==> src/rtl/cs_xchg_pkg.sv <==
`default_nettype none
// ============================================================================
// Module   : cs_xchg_pkg
// Purpose  : Shared types and constants for the initiator-side co-simulation
//            exchange engine. These cover the slot count, the response index,
//            the payload width and the FSM state enumeration.
// Revision : 1.0 - initial release
// ============================================================================
package cs_xchg_pkg;

    localparam int          NSLOT   = 3;
    localparam logic [1:0]  RSP_IDX = 2'd3;
    localparam int          PAY_W   = 9;

    typedef logic [PAY_W-1:0] cs_payload_t;

    typedef enum logic [1:0] {
        IDLE     = 2'd0,
        SEND     = 2'd1,
        WAIT_RSP = 2'd2
    } xchg_state_t;

endpackage
`default_nettype wire

==> src/rtl/cs_init_xchg_if.sv <==
`default_nettype none
// ============================================================================
// Module   : cs_init_xchg_if
// Purpose  : Ready/valid transport channel between the initiator engine and
//            the link. The tx side carries slots 0..2 outward. The rx side
//            carries the target's slot-3 response inward.
// Ports    : master - initiator (drives tx_*, rx_ready)
//            slave  - transport (drives tx_ready, rx_valid/idx/payload)
// Revision : 1.0 - initial release
// ============================================================================
interface cs_init_xchg_if #(
    parameter int PAY_W = 9
) ();
    logic             tx_valid;
    logic             tx_ready;
    logic [1:0]       tx_idx;
    logic [PAY_W-1:0] tx_payload;
    logic             rx_valid;
    logic             rx_ready;
    logic [1:0]       rx_idx;
    logic [PAY_W-1:0] rx_payload;

    modport master (
        output tx_valid, tx_idx, tx_payload, rx_ready,
        input  tx_ready, rx_valid, rx_idx, rx_payload
    );

    modport slave (
        input  tx_valid, tx_idx, tx_payload, rx_ready,
        output tx_ready, rx_valid, rx_idx, rx_payload
    );
endinterface
`default_nettype wire

==> src/rtl/cs_rise_det.sv <==
`default_nettype none
// ============================================================================
// Module   : cs_rise_det
// Purpose  : Samples a slow signal in the clk_i domain and produces a
//            registered one-cycle pulse on each rising transition. The delay
//            register clears on reset, so an input already high at reset
//            release still yields exactly one pulse.
// Ports    : clk_i, rst_i (async, active-high), din, edge_p
// Revision : 1.0 - initial release
// ============================================================================
module cs_rise_det (
    input  logic clk_i,
    input  logic rst_i,
    input  logic din,
    output logic edge_p
);
    logic r_din_d;

    always_ff @(posedge clk_i or posedge rst_i) begin
        if (rst_i) begin
            r_din_d <= 1'b0;
            edge_p  <= 1'b0;
        end else begin
            r_din_d <= din;
            edge_p  <= din & ~r_din_d;
        end
    end
endmodule
`default_nettype wire

==> src/rtl/cs_init_xchg.sv <==
`default_nettype none
// ============================================================================
// Module   : cs_init_xchg
// Purpose  : Initiator exchange engine. On each clk_0_h rise it snapshots the
//            three {wen, data} slots and sends them over xif.tx. It then
//            waits for the slot-3 response on xif.rx. Mission clocks stay
//            frozen until the response arrives or the watchdog expires.
// Ports    : clk_i, rst_i (async, active-high), clk_0_h, wen0..2, i_data0..2,
//            xif (master), freeze_clk, rsp_valid/rsp_data/rsp_flag, busy,
//            err_wdog, err_ovr
// Config   : CS_INIT_SKIP_UNCHANGED_EN - skip slots equal to the last payload
//            sent on that slot.
// Revision : 1.0 - initial release
// ============================================================================
module cs_init_xchg
    import cs_xchg_pkg::*;
#(
    parameter int PAY_W    = 9,
    parameter int WDOG_MAX = 10000,
    parameter int WDOG_W   = 14
) (
    input  logic                  clk_i,
    input  logic                  rst_i,
    input  logic                  clk_0_h,
    input  logic                  wen0,
    input  logic                  wen1,
    input  logic                  wen2,
    input  logic [7:0]            i_data0,
    input  logic [7:0]            i_data1,
    input  logic [7:0]            i_data2,
    cs_init_xchg_if.master        xif,
    output logic [3:0]            freeze_clk,
    output logic                  rsp_valid,
    output logic [7:0]            rsp_data,
    output logic                  rsp_flag,
    output logic                  busy,
    output logic                  err_wdog,
    output logic                  err_ovr
);
    localparam logic [1:0]        ST_IDLE     = IDLE;
    localparam logic [1:0]        ST_SEND     = SEND;
    localparam logic [1:0]        ST_WAIT     = WAIT_RSP;
    localparam logic [1:0]        C_LAST_SLOT = 2'(NSLOT - 1);
    localparam logic [WDOG_W-1:0] C_WDOG_MAX  = WDOG_W'(WDOG_MAX);

    logic                w_edge_p;
    logic [1:0]          r_state;
    logic [1:0]          r_slot;
    logic [PAY_W-1:0]    r_snap [NSLOT];
    logic [PAY_W-1:0]    w_in   [NSLOT];
    logic [WDOG_W-1:0]   r_wdog;
    logic                w_unch;
    logic                w_all_unch;
    logic                w_tx_valid;
    logic                w_hs;
    logic                w_rsp_hit;

    cs_rise_det u_rise (
        .clk_i  (clk_i),
        .rst_i  (rst_i),
        .din    (clk_0_h),
        .edge_p (w_edge_p)
    );

    always_comb begin
        w_in[0] = PAY_W'({wen0, i_data0});
        w_in[1] = PAY_W'({wen1, i_data1});
        w_in[2] = PAY_W'({wen2, i_data2});
    end

`ifdef CS_INIT_SKIP_UNCHANGED_EN
    logic [PAY_W-1:0] r_last [NSLOT];

    assign w_unch     = (r_snap[r_slot] == r_last[r_slot]);
    assign w_all_unch = (w_in[0] == r_last[0]) && (w_in[1] == r_last[1]) &&
                        (w_in[2] == r_last[2]);

    always_ff @(posedge clk_i or posedge rst_i) begin
        if (rst_i) begin
            for (int i = 0; i < NSLOT; i++) r_last[i] <= '0;
        end else if (w_hs) begin
            r_last[r_slot] <= r_snap[r_slot];
        end
    end
`else
    assign w_unch     = 1'b0;
    assign w_all_unch = 1'b0;
`endif

    // A skipped slot holds tx_valid low for its cycle.
    assign w_tx_valid     = (r_state == ST_SEND) && !w_unch;
    assign w_hs           = w_tx_valid && xif.tx_ready;
    assign w_rsp_hit      = (r_state == ST_WAIT) && xif.rx_valid && (xif.rx_idx == RSP_IDX);
    assign xif.tx_valid   = w_tx_valid;
    assign xif.tx_idx     = r_slot;
    assign xif.tx_payload = r_snap[r_slot];
    assign xif.rx_ready   = (r_state == ST_WAIT);
    assign busy           = (r_state != ST_IDLE);

    // A handshake or response counts as progress and wins over a
    // simultaneous watchdog expiry, so no accepted beat is ever lost.
    always_ff @(posedge clk_i or posedge rst_i) begin
        if (rst_i) begin
            r_state    <= ST_IDLE;
            r_slot     <= 2'd0;
            r_wdog     <= '0;
            freeze_clk <= 4'h0;
            rsp_valid  <= 1'b0;
            rsp_data   <= 8'h00;
            rsp_flag   <= 1'b0;
            err_wdog   <= 1'b0;
            err_ovr    <= 1'b0;
            for (int i = 0; i < NSLOT; i++) r_snap[i] <= '0;
        end else begin
            rsp_valid <= 1'b0;
            if (w_edge_p && (r_state != ST_IDLE)) err_ovr <= 1'b1;

            case (r_state)
                ST_IDLE: begin
                    r_wdog <= '0;
                    if (w_edge_p) begin
                        for (int i = 0; i < NSLOT; i++) r_snap[i] <= w_in[i];
                        r_slot     <= 2'd0;
                        freeze_clk <= 4'hF;
                        r_state    <= w_all_unch ? ST_WAIT : ST_SEND;
                    end
                end
                ST_SEND: begin
                    if (w_hs) begin
                        r_wdog <= '0;
                        if (r_slot == C_LAST_SLOT) r_state <= ST_WAIT;
                        else                       r_slot  <= r_slot + 2'd1;
                    end else if (r_wdog == C_WDOG_MAX) begin
                        err_wdog   <= 1'b1;
                        freeze_clk <= 4'h0;
                        r_wdog     <= '0;
                        r_state    <= ST_IDLE;
                    end else if (w_unch && (r_slot == C_LAST_SLOT)) begin
                        r_wdog  <= '0;
                        r_state <= ST_WAIT;
                    end else begin
                        r_wdog <= r_wdog + 1'b1;
                        if (w_unch) r_slot <= r_slot + 2'd1;
                    end
                end
                ST_WAIT: begin
                    if (w_rsp_hit) begin
                        rsp_flag   <= xif.rx_payload[PAY_W-1];
                        rsp_data   <= xif.rx_payload[7:0];
                        rsp_valid  <= 1'b1;
                        freeze_clk <= 4'h0;
                        r_state    <= ST_IDLE;
                    end else if (r_wdog == C_WDOG_MAX) begin
                        err_wdog   <= 1'b1;
                        freeze_clk <= 4'h0;
                        r_wdog     <= '0;
                        r_state    <= ST_IDLE;
                    end else begin
                        r_wdog <= r_wdog + 1'b1;
                    end
                end
                default: r_state <= ST_IDLE;
            endcase
        end
    end
endmodule
`default_nettype wire

==> src/flat_wrapper.sv <==
// flat-port wrapper written by rule: the top's interface ports become plain ports
module cs_init_xchg_flat import cs_xchg_pkg::*;
#(
    parameter int PAY_W    = 9,
    parameter int WDOG_MAX = 10000,
    parameter int WDOG_W   = 14
)
  (clk_i, rst_i, clk_0_h, wen0, wen1, wen2, i_data0, i_data1, i_data2, freeze_clk, rsp_valid, rsp_data, rsp_flag, busy, err_wdog, err_ovr, xif_tx_valid, xif_tx_idx, xif_tx_payload, xif_rx_ready, xif_tx_ready, xif_rx_valid, xif_rx_idx, xif_rx_payload);
  cs_init_xchg_if #(.PAY_W(PAY_W)) xif_i ();
  input  logic clk_i;
  input  logic rst_i;
  input  logic clk_0_h;
  input  logic wen0;
  input  logic wen1;
  input  logic wen2;
  input  logic [7:0] i_data0;
  input  logic [7:0] i_data1;
  input  logic [7:0] i_data2;
  output logic [3:0] freeze_clk;
  output logic rsp_valid;
  output logic [7:0] rsp_data;
  output logic rsp_flag;
  output logic busy;
  output logic err_wdog;
  output logic err_ovr;
  output wire logic [$bits(xif_i.tx_valid)-1:0] xif_tx_valid;
  output wire logic [$bits(xif_i.tx_idx)-1:0] xif_tx_idx;
  output wire logic [$bits(xif_i.tx_payload)-1:0] xif_tx_payload;
  output wire logic [$bits(xif_i.rx_ready)-1:0] xif_rx_ready;
  input wire logic [$bits(xif_i.tx_ready)-1:0] xif_tx_ready;
  input wire logic [$bits(xif_i.rx_valid)-1:0] xif_rx_valid;
  input wire logic [$bits(xif_i.rx_idx)-1:0] xif_rx_idx;
  input wire logic [$bits(xif_i.rx_payload)-1:0] xif_rx_payload;
  assign xif_tx_valid = xif_i.tx_valid;
  assign xif_tx_idx = xif_i.tx_idx;
  assign xif_tx_payload = xif_i.tx_payload;
  assign xif_rx_ready = xif_i.rx_ready;
  assign xif_i.tx_ready = xif_tx_ready;
  assign xif_i.rx_valid = xif_rx_valid;
  assign xif_i.rx_idx = xif_rx_idx;
  assign xif_i.rx_payload = xif_rx_payload;
  cs_init_xchg #(.PAY_W(PAY_W), .WDOG_MAX(WDOG_MAX), .WDOG_W(WDOG_W)) u_core (.clk_i(clk_i), .rst_i(rst_i), .clk_0_h(clk_0_h), .wen0(wen0), .wen1(wen1), .wen2(wen2), .i_data0(i_data0), .i_data1(i_data1), .i_data2(i_data2), .xif(xif_i), .freeze_clk(freeze_clk), .rsp_valid(rsp_valid), .rsp_data(rsp_data), .rsp_flag(rsp_flag), .busy(busy), .err_wdog(err_wdog), .err_ovr(err_ovr));
endmodule
==> config.mk <==
export PLATFORM = asap7
export DESIGN_NAME = cs_init_xchg_flat
export DESIGN_NICKNAME = d
export VERILOG_FILES = /design/src/rtl/cs_xchg_pkg.sv /design/src/rtl/cs_init_xchg_if.sv /design/src/rtl/cs_rise_det.sv /design/src/rtl/cs_init_xchg.sv /design/src/flat_wrapper.sv
export SDC_FILE = /design/constraint.sdc
export NUM_CORES = 1
export LEC_CHECK = 0
export BUFFER_PORTS_ARGS = -buffer_cell BUFx2_ASAP7_75t_R
export CAP_MARGIN = 20
export CORE_MARGIN = 1.2
export CORE_UTILIZATION = 35
export CORNER = TC
export CTS_CLUSTER_DIAMETER = 50
export DETAILED_ROUTE_END_ITERATION = 10
export GPL_ROUTABILITY_DRIVEN = 0
export PLACE_DENSITY_LB_ADDON = 0.25
export SYNTH_ARGS = -nofsm -noshare
export SYNTH_HDL_FRONTEND = slang
export SYNTH_HIERARCHICAL = 1
export SYNTH_MINIMUM_KEEP_SIZE = 0
export SYNTH_SLANG_ARGS = --single-unit
export TNS_END_PERCENT = 100
==> constraint.sdc <==
# times in ps, capacitances in fF
create_clock -name clk_i -period 465 [get_ports clk_i]
set_input_delay 69.75 -clock clk_i [delete_from_list [all_inputs] [get_ports clk_i]]
set_output_delay 69.75 -clock clk_i [all_outputs]
set_load 5 [all_outputs]
==> results of run 1 <==
[metal layers]
layer | wire length, um | track usage, % | vias up | part of all wire [%]
M6 | 0 | 0 | 0 | 0
M7 | 0 | 0 | - | 0
M1 | - | - | 1188 | -
M2 | 352 | 12.7 | 1753 | 39
M5 | 54 | 2.91 | 0 | 6.0
M3 | 415 | 11.3 | 149 | 46
M4 | 70 | 2.97 | 52 | 7.8
[Yosys cell counts, drive strengths merged]
master     count
AND2          16
AND3           7
AND4           5
AO21          15
AO32           1
AOI21          1
BUF           16
DFFASRHQN     63
INV           32
NAND2         31
NOR2           1
OA21          39
OA211          7
OAI21         26
OR2           12
OR3           20
OR4            2
TIEHI          2
XOR2           4
[metrics by stage]
stage                     cell area (um^2)  std cells  worst slack, ps  power (W)
after floorplan                       48.1        361              193   0.000624
after global placement                54.6        501              138   0.000695
after detailed placement              54.6        501              135   0.000698
after CTS                             56.6        516             63.4   0.000831
after global routing                  56.6        517             48.1   0.000855
final                                 56.6        517             68.0   0.000823
[registers in the layout, indices dropped and copies added (netlist names)]
register               count
u_core/rsp_data            8
u_core/freeze_clk          4
u_core/xif.tx_idx          2
u_core/r_state             2
u_core/u_rise/r_din_d      1
u_core/r_wdog             14
u_core/u_rise/edge_p       1
u_core/err_wdog            1
u_core/rsp_flag            1
u_core/rsp_valid           1
u_core/err_ovr             1
u_core/r_snap             27
[worst max path at each step]
stage | slack [ps] | end | cells after the start | from
floorplan | 193 | u_core/r_snap[0] | 6 | u_core/r_state[0]
global placement | 138 | u_core/r_state[0] | 5 | u_core/xif.tx_idx[0]
detailed placement | 135 | xif_tx_payload[0] | 4 | u_core/xif.tx_idx[1]
CTS | 63 | xif_tx_payload[0] | 4 | u_core/xif.tx_idx[1]
global route | 48 | xif_tx_payload[6] | 4 | u_core/xif.tx_idx[1]
finish | 68 | xif_tx_payload[0] | 4 | u_core/xif.tx_idx[1]
[cell families after synthesis]
kind of cell / Yosys count / share of synthesized area, %
simple gates: 94 / 18.9
xor+xnor: 4 / 1.44
other cells: 2 / 0.192
flops: 63 / 52.5
buf+inv: 48 / 6.29
compound gates: 89 / 20.6
[report_power, final]
| group | total [W] | internal, W | switching, W |
|---|---|---|---|
| registers | 0.000284 | 0.000233 | 0.0000516 |
| logic | 0.000406 | 0.000188 | 0.000218 |
| clock network | 0.000133 | 0.0000766 | 0.0000562 |
| total | 0.000823 | 0.000497 | 0.000326 |
[cells in the final DEF, fill, tap and decap left out, types with 3 or more instances in the layout]
master	n
AND3x1	5
NAND2x1	29
OAI21x1	26
BUFx2	73
OA21x2	39
BUFx10	3
OR2x2	12
OA211x2	7
INVx1	29
AND4x1	4
AND2x2	14
AO21x1	15
OR3x1	20
XOR2x2	3
BUFx4	9
DFFASRHQNx1	63
TIEHIx1	63
[cell type report]
type | count | area (um^2) | share of cell area (%)
Tap cell | 82 | 2.39 | 4.22
Sequential cell | 63 | 23.9 | 42.2
Multi-Input combinational cell | 187 | 18.6 | 32.9
Clock inverter | 1 | 0.0729 | 0.129
Clock buffer | 14 | 1.88 | 3.32
Timing Repair Buffer | 75 | 5.55 | 9.81
Tie cell | 63 | 2.76 | 4.87
Inverter | 32 | 1.46 | 2.57
==> metrics.yaml, run 1 <==
clock_network:
  holdBufCountCts: 0
  clk_latency_ps: 63
  cts.clk_slew.worst_paths_ps: 21
  postCtsSetupBuffers: 0
  cts_inserted_buffers: 9
  cts_tree: "done"
  cts_buffer_depth: 2
  cts_resized: 0
  cts_num_sinks: 63
  cts_root_buf: "BUFx4"
  htree_levels: 3
pwr:
  p_per_area_nw_per_um2: 14500
  irDropWorstVdd_uv: 4020
  p_leak_nw: 37.9
die:
  die_x_um: 13.8
  coreArea_um2: 126
  start_util_pct: 36.2
  rows: 41
  io_pins: 73
  fp.dieH_um: 13.8
  dieArea_um2: 190
detailed_routing:
  wl_per_cell_um: 1.73
  wl_um: 893
  route.vias.total: 3142
  viasPerCell: 6.08
  ant_nets: 0
  firstDrtPassIters: 4
  route.detailed.drc: 0
  drtIter0Drc: 109
timing:
  fin_crit_ps: 397
  slew_headroom_pct: 38.2
  finalSetupViolations: 0
  period_share_pct: 85.4
  fmax_mhz: 2520
  rsz0062_at_grt: "no"
  holdWs_ps: 8.18
  final_max_slew_viol_count: 0
  worst_pin_slew_ps: 198
  hold_violations: 0
  clock_skew_ps: 3.93
  finalSetupTns_ps: 0
worst_hold_path:
  holdPathEnd: "u_core/u_rise/r_din_d"
  holdPathStages: 1
  hp-class: "in2reg"
  hold_start: "clk_0_h"
job:
  cap_violations: 0
setup_path:
  timing.rr.start: "u_core/xif.tx_idx[0]"
  cp.buffers_inverters: 2
  cp.arrival_ps: 327
  r2r_cells: 5
  start_kind: "register"
  r2r_setup_slack_ps: 135
  critPathSlowestCell: "DFFASRHQNx1"
  rr_endpoint: "u_core/r_state[0]"
  crit_family: "buffers and inverters"
  slowest_delay_ps: 94
  end_kind: "output pin"
  required_ps: 395
  critPathKind: "reg2out"
  cp_max_fo: 20
  cp_cell_sequence: "INVx1 -> OR3x1 -> OAI21x1 -> BUFx2"
global_routing:
  grt-ovfl-total: 0
  grt_start_max_net_pins: 46
  grt_first_pass_wirelength_mm: 1.46
  grt_use_total_pct: 6.03
  grt_pass1_vias: 3008
place:
  place_hpwl_um: 650
  port-buffer-count: 72
layout:
  nets: 474
  drive_gt1_share_pct: 40.2
  fin_util_pct: 45.1
  fill_cells: 673
  n_antenna_cell: 0
  areaGrowthSynthToFinish_pct: 24.6
synthesis:
  synthTopCellsByArea: "DFFASRHQNx1 53%, OA21x2 8.8%, OAI21x1 6.7%"
  ys_types: 29
  synth_top_area_cell: "DFFASRHQNx1"
  yosysSeqAreaShare_pct: 52.5
  yosysWarnings: 34
  syn_inst: 300
  synth-seq-cells: 63
  synth_area_um2: 45.5
  syn-mean-instance-area_um2: 0.152
  yosysTopAreaCellShare_pct: 52.5
run_status:
  status: "finished, final reports clean"
Note: power is estimated with default switching activity, not from simulation.
==> inputs of run 2 (changes only) <==
==> constraint.sdc (replaced) <==
# times in ps, capacitances in fF
create_clock -name clk_i -period 400 [get_ports clk_i]
set_input_delay 60 -clock clk_i [delete_from_list [all_inputs] [get_ports clk_i]]
set_output_delay 60 -clock clk_i [all_outputs]
set_load 5 [all_outputs]
==> run 2 against run 1 <==
Net effect: routed wire length is 0.34% higher; clock power fell by 6%; global-route usage is 0.078 points lower; critical path depth stayed put; largest cell class unchanged; sequential cell count stayed put; power grew 13%; non-clock buffer count is 4 higher; largest power group unchanged; combinational power rose by 20%; sequential power up 13%; highest routed layer unchanged; final cell count rose by 0.97%; first-iteration DRC count fell by 2.8%.
==> metrics.yaml, run 2 (same netlist as run 1, synthesis figures left out) <==
timing:
  slew_headroom_pct: 39.0  # +0.83 points
  hold_violations: 0  # unchanged
  final_max_slew_viol_count: 0  # unchanged
  rsz0062_at_grt: "no"
  finalSetupTns_ps: 0  # unchanged
  finalSetupViolations: 0  # unchanged
  worst_pin_slew_ps: 195  # -2.65 ps
  clock_skew_ps: 3.96  # +0.0236 ps
  fin_crit_ps: 335
  fmax_mhz: 2980
  period_share_pct: 83.8
global_routing:
  grt_first_pass_wirelength_mm: 1.46  # -0.14%
  grt_pass1_vias: 3037  # +0.96%
  grt_use_total_pct: 5.95  # -0.078 points
  grt_use_m2_pct: 13.0  # +0.36 points
  grt-ovfl-total: 0  # unchanged
  grt_start_max_net_pins: 62  # +35%
  m3_usage_pct: 11.0  # -0.33 points
  top_usage_layer: "M2"
  m4_usage_pct: 2.14  # -0.82 points
detailed_routing:
  route.vias.total: 3138  # -0.13%
  firstDrtPassIters: 4  # unchanged
  route.detailed.drc: 0  # unchanged
  viasPerCell: 6.01  # -1.1%
  ant_nets: 0  # unchanged
  wl_um: 896  # +0.34%
  wl_per_cell_um: 1.72  # -0.63%
  drtIter0Drc: 106  # -2.8%
layout:
  nets: 478  # +0.84%
  layout_commonest_cell: "BUFx2"
  largest_reg_flops: 27  # unchanged
  areaGrowthSynthToFinish_pct: 24.4
  drive_gt1_share_pct: 40.9  # +0.68 points
  n_antenna_cell: 0  # unchanged
  layout_common_cells: "77 x BUFx2, 63 x DFFASRHQNx1, 63 x TIEHIx1"
  largest-register: "u_core/r_snap"
  reg_top3: "u_core/r_snap: 27 flops, u_core/r_wdog: 14 flops, u_core/rsp_data: 8 flops"
setup_path:
  end_kind: "output pin"
  cp.arrival_ps: 275  # -52 ps
  cp_max_fo: 20  # unchanged
  start_kind: "register"
  cp_cell_sequence: "INVx1 -> OR3x1 -> OAI21x1 -> BUFx2"
  slowest_delay_ps: 63  # -31 ps
  critPathKind: "reg2out"
  required_ps: 340  # -55 ps
  critPathSlowestCell: "INVx1"
pwr:
  irDropWorstVdd_uv: 4160  # +3.3%
  p_leak_nw: 37.6  # -0.77%
  p_per_area_nw_per_um2: 16500  # +13%
  p_total_w: 0.000932  # +13%
clock_network:
  cts_inserted_buffers: 9  # unchanged
  cts_buffer_depth: 2  # unchanged
  postCtsSetupBuffers: 0  # unchanged
  cts_root_buf: "BUFx4"
  clk_latency_ps: 62  # about the same
  cts_resized: 0  # unchanged
  htree_levels: 3  # unchanged
  cts_num_sinks: 63  # unchanged
  cts_tree: "done"
  holdBufCountCts: 2  # +2
  cts.clk_slew.worst_paths_ps: 21  # about the same
die:
  io_pins: 73  # unchanged
  die_x_um: 13.8  # unchanged
  coreArea_um2: 126  # unchanged
  rows: 41  # unchanged
  start_util_pct: 36.2  # unchanged
  dieArea_um2: 190  # unchanged
  fp.dieH_um: 13.8  # unchanged
worst_hold_path:
  hp-class: "in2async"
run_status:
  status: "finished, final reports clean"
place:
  place_hpwl_um: 655  # +0.80%
  port-buffer-count: 72  # unchanged
job:
  cap_violations: 0  # unchanged
==> run 2: critical path: cells and delay by family (launching register included) <==
kind	cells	cell delay (ps)
compound gates	1	12
simple gates	1	37
flops	1	63
buf+inv	2	96
==> run 2: worst paths after layout <==
path | start | to | slack, ps | cells after the start
setup / recovery | u_core/xif.tx_idx[1] | xif_tx_payload[5] | 65 | 4
hold / removal | rst_i | u_core/u_rise/edge_p | 13 | 3
setup reg to reg | u_core/xif.tx_idx[0] | u_core/r_state[0] | 106 | 6
hold reg to reg | u_core/freeze_clk[2] | u_core/freeze_clk[2] | 57 | 1
max in group asynchronous | rst_i | u_core/r_wdog[1] | 280 | 4
min in group clk_i | clk_0_h | u_core/u_rise/r_din_d | 18 | 2
==> run 2: metrics by stage <==
step	instances	util (%)	setup slack (ps)	hold WS, ps	area (um^2)
finish	522	45.0	64.7	13.2	56.5
CTS	522	45.0	61.4	11.9	56.5
detailed placement	504	43.7	104	58.0	54.9
global route	522	45.0	50.0	10.2	56.5
floorplan	361	-	128	44.0	48.1
global placement	504	43.7	108	57.6	54.9
==> run 2: final cells by class <==
cell class,count,area (um^2)
inverters,32,1.46
multi-input cells,187,18.6
clock inverters,3,0.219
well taps,82,2.39
repair buffers,79,5.89
tie cells,63,2.76
flip-flops and latches,63,23.9
fillers,670,69.0
clock buffers,13,1.31
==> run 2: layer usage <==
| metal | wire length, um | vias to the layer above |
|---|---|---|
| M1 | - | 1197 |
| M2 | 355 | 1716 |
| M3 | 417 | 169 |
| M4 | 61 | 56 |
| M5 | 61 | 0 |
| M6 | 0 | 0 |
| M7 | 0 | - |
==> run 2: report_power, final <==
group | switching, W | leakage (nW) | internal (W)
Combinational | 0.000264 | 24.8 | 0.000222
Clock | 0.0000657 | 1.75 | 0.0000588
Sequential | 0.0000509 | 11.0 | 0.000270
Total | 0.000381 | 37.6 | 0.000551
==> inputs of run 3 (changes only) <==
==> constraint.sdc (replaced) <==
# times in ps, capacitances in fF
create_clock -name clk_i -period 270 [get_ports clk_i]
set_input_delay 40.5 -clock clk_i [delete_from_list [all_inputs] [get_ports clk_i]]
set_output_delay 40.5 -clock clk_i [all_outputs]
set_load 5 [all_outputs]
==> run 3 against run 2 <==
Net effect: the flow now finishes with violations (setup timing); critical path type unchanged; final cell count is 11% higher; hold slack lost 1.6 ps; routed wire length is 3.2% higher; power is 56% higher; critical endpoint is now xif_tx_payload[7]; via count grew 9.1%; highest routed layer unchanged.
==> metrics.yaml, run 3 (same netlist as run 1, synthesis figures left out) <==
setup_path:
  cp.arrival_ps: 243  # -32 ps
  rr_endpoint: "u_core/r_snap[15]"
  cp_max_fo: 10  # -50%
  end_kind: "output pin"
  r2r_setup_slack_ps: 12  # -93 ps
  crit_family: "flip-flops"
  r2r_cells: 6  # unchanged
  critPathKind: "reg2out"
  timing.rr.start: "u_core/r_state[0]"
  cp.buffers_inverters: 2  # unchanged
  critPathSlowestCell: "DFFASRHQNx1"
  worstSetupPathDepth: 5  # +1
  cp_cell_sequence: "BUFx6f -> AND2x2 -> AO21x1 -> OAI21x1 -> BUFx3"
  slowest_delay_ps: 67  # +4 ps
  start_kind: "register"
  required_ps: 230  # -111 ps
timing:
  fmax_mhz: 3530
  fin_crit_ps: 283
  final_max_slew_viol_count: 0  # unchanged
  rsz0062_at_grt: "yes"
  slew_headroom_pct: 73.4  # +34 points
  period_share_pct: 105
  fin_ws_ps: -13.5  # -78.1 ps
  holdWs_ps: 11.6  # -1.59 ps
  clock_skew_ps: 3.69  # -0.269 ps
  hold_violations: 0  # unchanged
  finalSetupViolations: 9  # +9
  worst_pin_slew_ps: 85.0  # -110 ps
layout:
  reg_top3: "u_core/r_snap: 27 flops, u_core/r_wdog: 14 flops, u_core/rsp_data: 8 flops"
  largest-register: "u_core/r_snap"
  nets: 536  # +12%
  fin_cells: 579  # +11%
  regArea_um2: 23.9  # unchanged
  largest_reg_flops: 27  # unchanged
  drive_gt1_share_pct: 47.9  # +7.0 points
  layout_common_cells: "104 x BUFx2, 63 x DFFASRHQNx1, 63 x TIEHIx1"
  fill_cells: 666  # -0.60%
  n_antenna_cell: 0  # unchanged
  layout_commonest_cell: "BUFx2"
  areaGrowthSynthToFinish_pct: 35.5
  multi_input_comb_area_um2: 18.7  # +0.31%
global_routing:
  grt_pass1_vias: 3220  # +6.0%
  grt_first_pass_wirelength_mm: 1.49  # +2.3%
  grt_start_max_net_pins: 46  # -26%
  grt_use_total_pct: 6.04  # +0.084 points
  grt-ovfl-total: 0  # unchanged
detailed_routing:
  route.vias.total: 3424  # +9.1%
  firstDrtPassIters: 3  # -1
  drtIter0Drc: 93  # -12%
  wl_per_cell_um: 1.60  # -6.9%
  route.m3.wl_um: 438  # +5.0%
  wl_um: 925  # +3.2%
  m4_length_um: 66  # +8.2%
  route.detailed.drc: 0  # unchanged
  wl_m2_um: 369  # +3.9%
  ant_nets: 0  # unchanged
  viasPerCell: 5.91  # -1.6%
clock_network:
  cts_inserted_buffers: 9  # unchanged
  htree_levels: 3  # unchanged
  cts_buffer_depth: 2  # unchanged
  cts_root_buf: "BUFx4"
  cts_num_sinks: 63  # unchanged
  cts_tree: "done"
  clk_latency_ps: 61  # about the same
  cts.clk_slew.worst_paths_ps: 21  # about the same
die:
  start_util_pct: 36.2  # unchanged
  dieArea_um2: 190  # unchanged
  die_x_um: 13.8  # unchanged
  io_pins: 73  # unchanged
  rows: 41  # unchanged
  fp.dieH_um: 13.8  # unchanged
  coreArea_um2: 126  # unchanged
job:
  cap_violations: 0  # unchanged
place:
  place_hpwl_um: 685  # +4.5%
  post-place-cells: 521  # +3.4%
  port-buffer-count: 72  # unchanged
pwr:
  p_leak_nw: 44.8  # +19%
  p_per_area_nw_per_um2: 23600  # +43%
  irDropWorstVdd_uv: 6310  # +52%
run_status:
  status: "finished, violations left"
  violations: "setup timing"
worst_hold_path:
  hp-class: "in2async"
==> run 3: cell count changes in the layout (fill, tap and decap cells not counted), sizes merged <==
cell / before / now
BUF: 92 / 149
==> run 3: how the worst max path moves through the flow <==
| stage | startpoint | to |
|---|---|---|
| 2_1_floorplan | u_core/r_state[0] | u_core/r_snap[0] |
| 3_3_place_gp | u_core/r_state[0] | u_core/r_wdog[13] |
| 3_5_place_dp | u_core/r_state[0] | u_core/r_wdog[13] |
| 4_1_cts | u_core/xif.tx_idx[1] | xif_tx_payload[7] |
| 5_1_grt | u_core/xif.tx_idx[1] | xif_tx_payload[7] |
| 6_report | u_core/xif.tx_idx[1] | xif_tx_payload[7] |
==> run 3: report_power, final <==
group / total [W] / leakage (nW) / switching (W) / internal, W
logic: 0.000797 / 31.9 / 0.000412 / 0.000386
clock network: 0.000189 / 1.85 / 0.0000964 / 0.0000923
registers: 0.000469 / 11.0 / 0.0000682 / 0.000400
total: 0.00145 / 44.8 / 0.000576 / 0.000878
==> run 3: tightest hold or removal path: stages <==
cell and delay [ps]:
BUFx2 15, BUFx2 19, INVx2 31
==> run 3: area by class of cell <==
| type | count | share of cell area (%) |
|---|---|---|
| Clock inverter | 3 | 0.355 |
| Tap cell | 82 | 3.88 |
| Inverter | 32 | 2.39 |
| Timing Repair Buffer | 137 | 17.6 |
| Multi-Input combinational cell | 187 | 30.3 |
| Tie cell | 63 | 4.47 |
| Clock buffer | 12 | 2.18 |
| Sequential cell | 63 | 38.8 |
==> run 3: through the flow <==
step / utilization [%] / setup TNS (ps) / power (W) / area (um^2) / worst slack, ps
after global routing: 49.1 / -192 / 0.00151 / 61.6 / -23.2
after CTS: 48.6 / -119 / 0.00146 / 61.0 / -15.2
after detailed placement: 45.0 / 0 / 0.00123 / 56.5 / 12.5
after floorplan: - / 0 / 0.00108 / 48.2 / 0.959
after global placement: 45.0 / 0 / 0.00123 / 56.5 / 13.8
final: 49.1 / -105 / 0.00145 / 61.6 / -13.5
==> run 3: routing by layer <==
| metal | vias to the layer above | part of all wire (%) | GRT usage (%) |
|---|---|---|---|
| M4 | 57 | 7.1 | 1.92 |
| M5 | 0 | 5.4 | 2.82 |
| M6 | 0 | 0 | 0 |
| M7 | - | 0 | 0 |
| M3 | 178 | 47 | 11.6 |
| M2 | 1877 | 40 | 13.4 |
| M1 | 1312 | - | - |
==> run 3: repair_timing <==
item | 4_1_cts | 5_1_grt
setup buffers | 2 | 1
hold buffers | 33 | 7
gates resized for setup | 13 | 2
setup endpoints to repair | 9 | 12
endpoints found under the hold margin | 49 | 7
pin swaps | 3 | 4
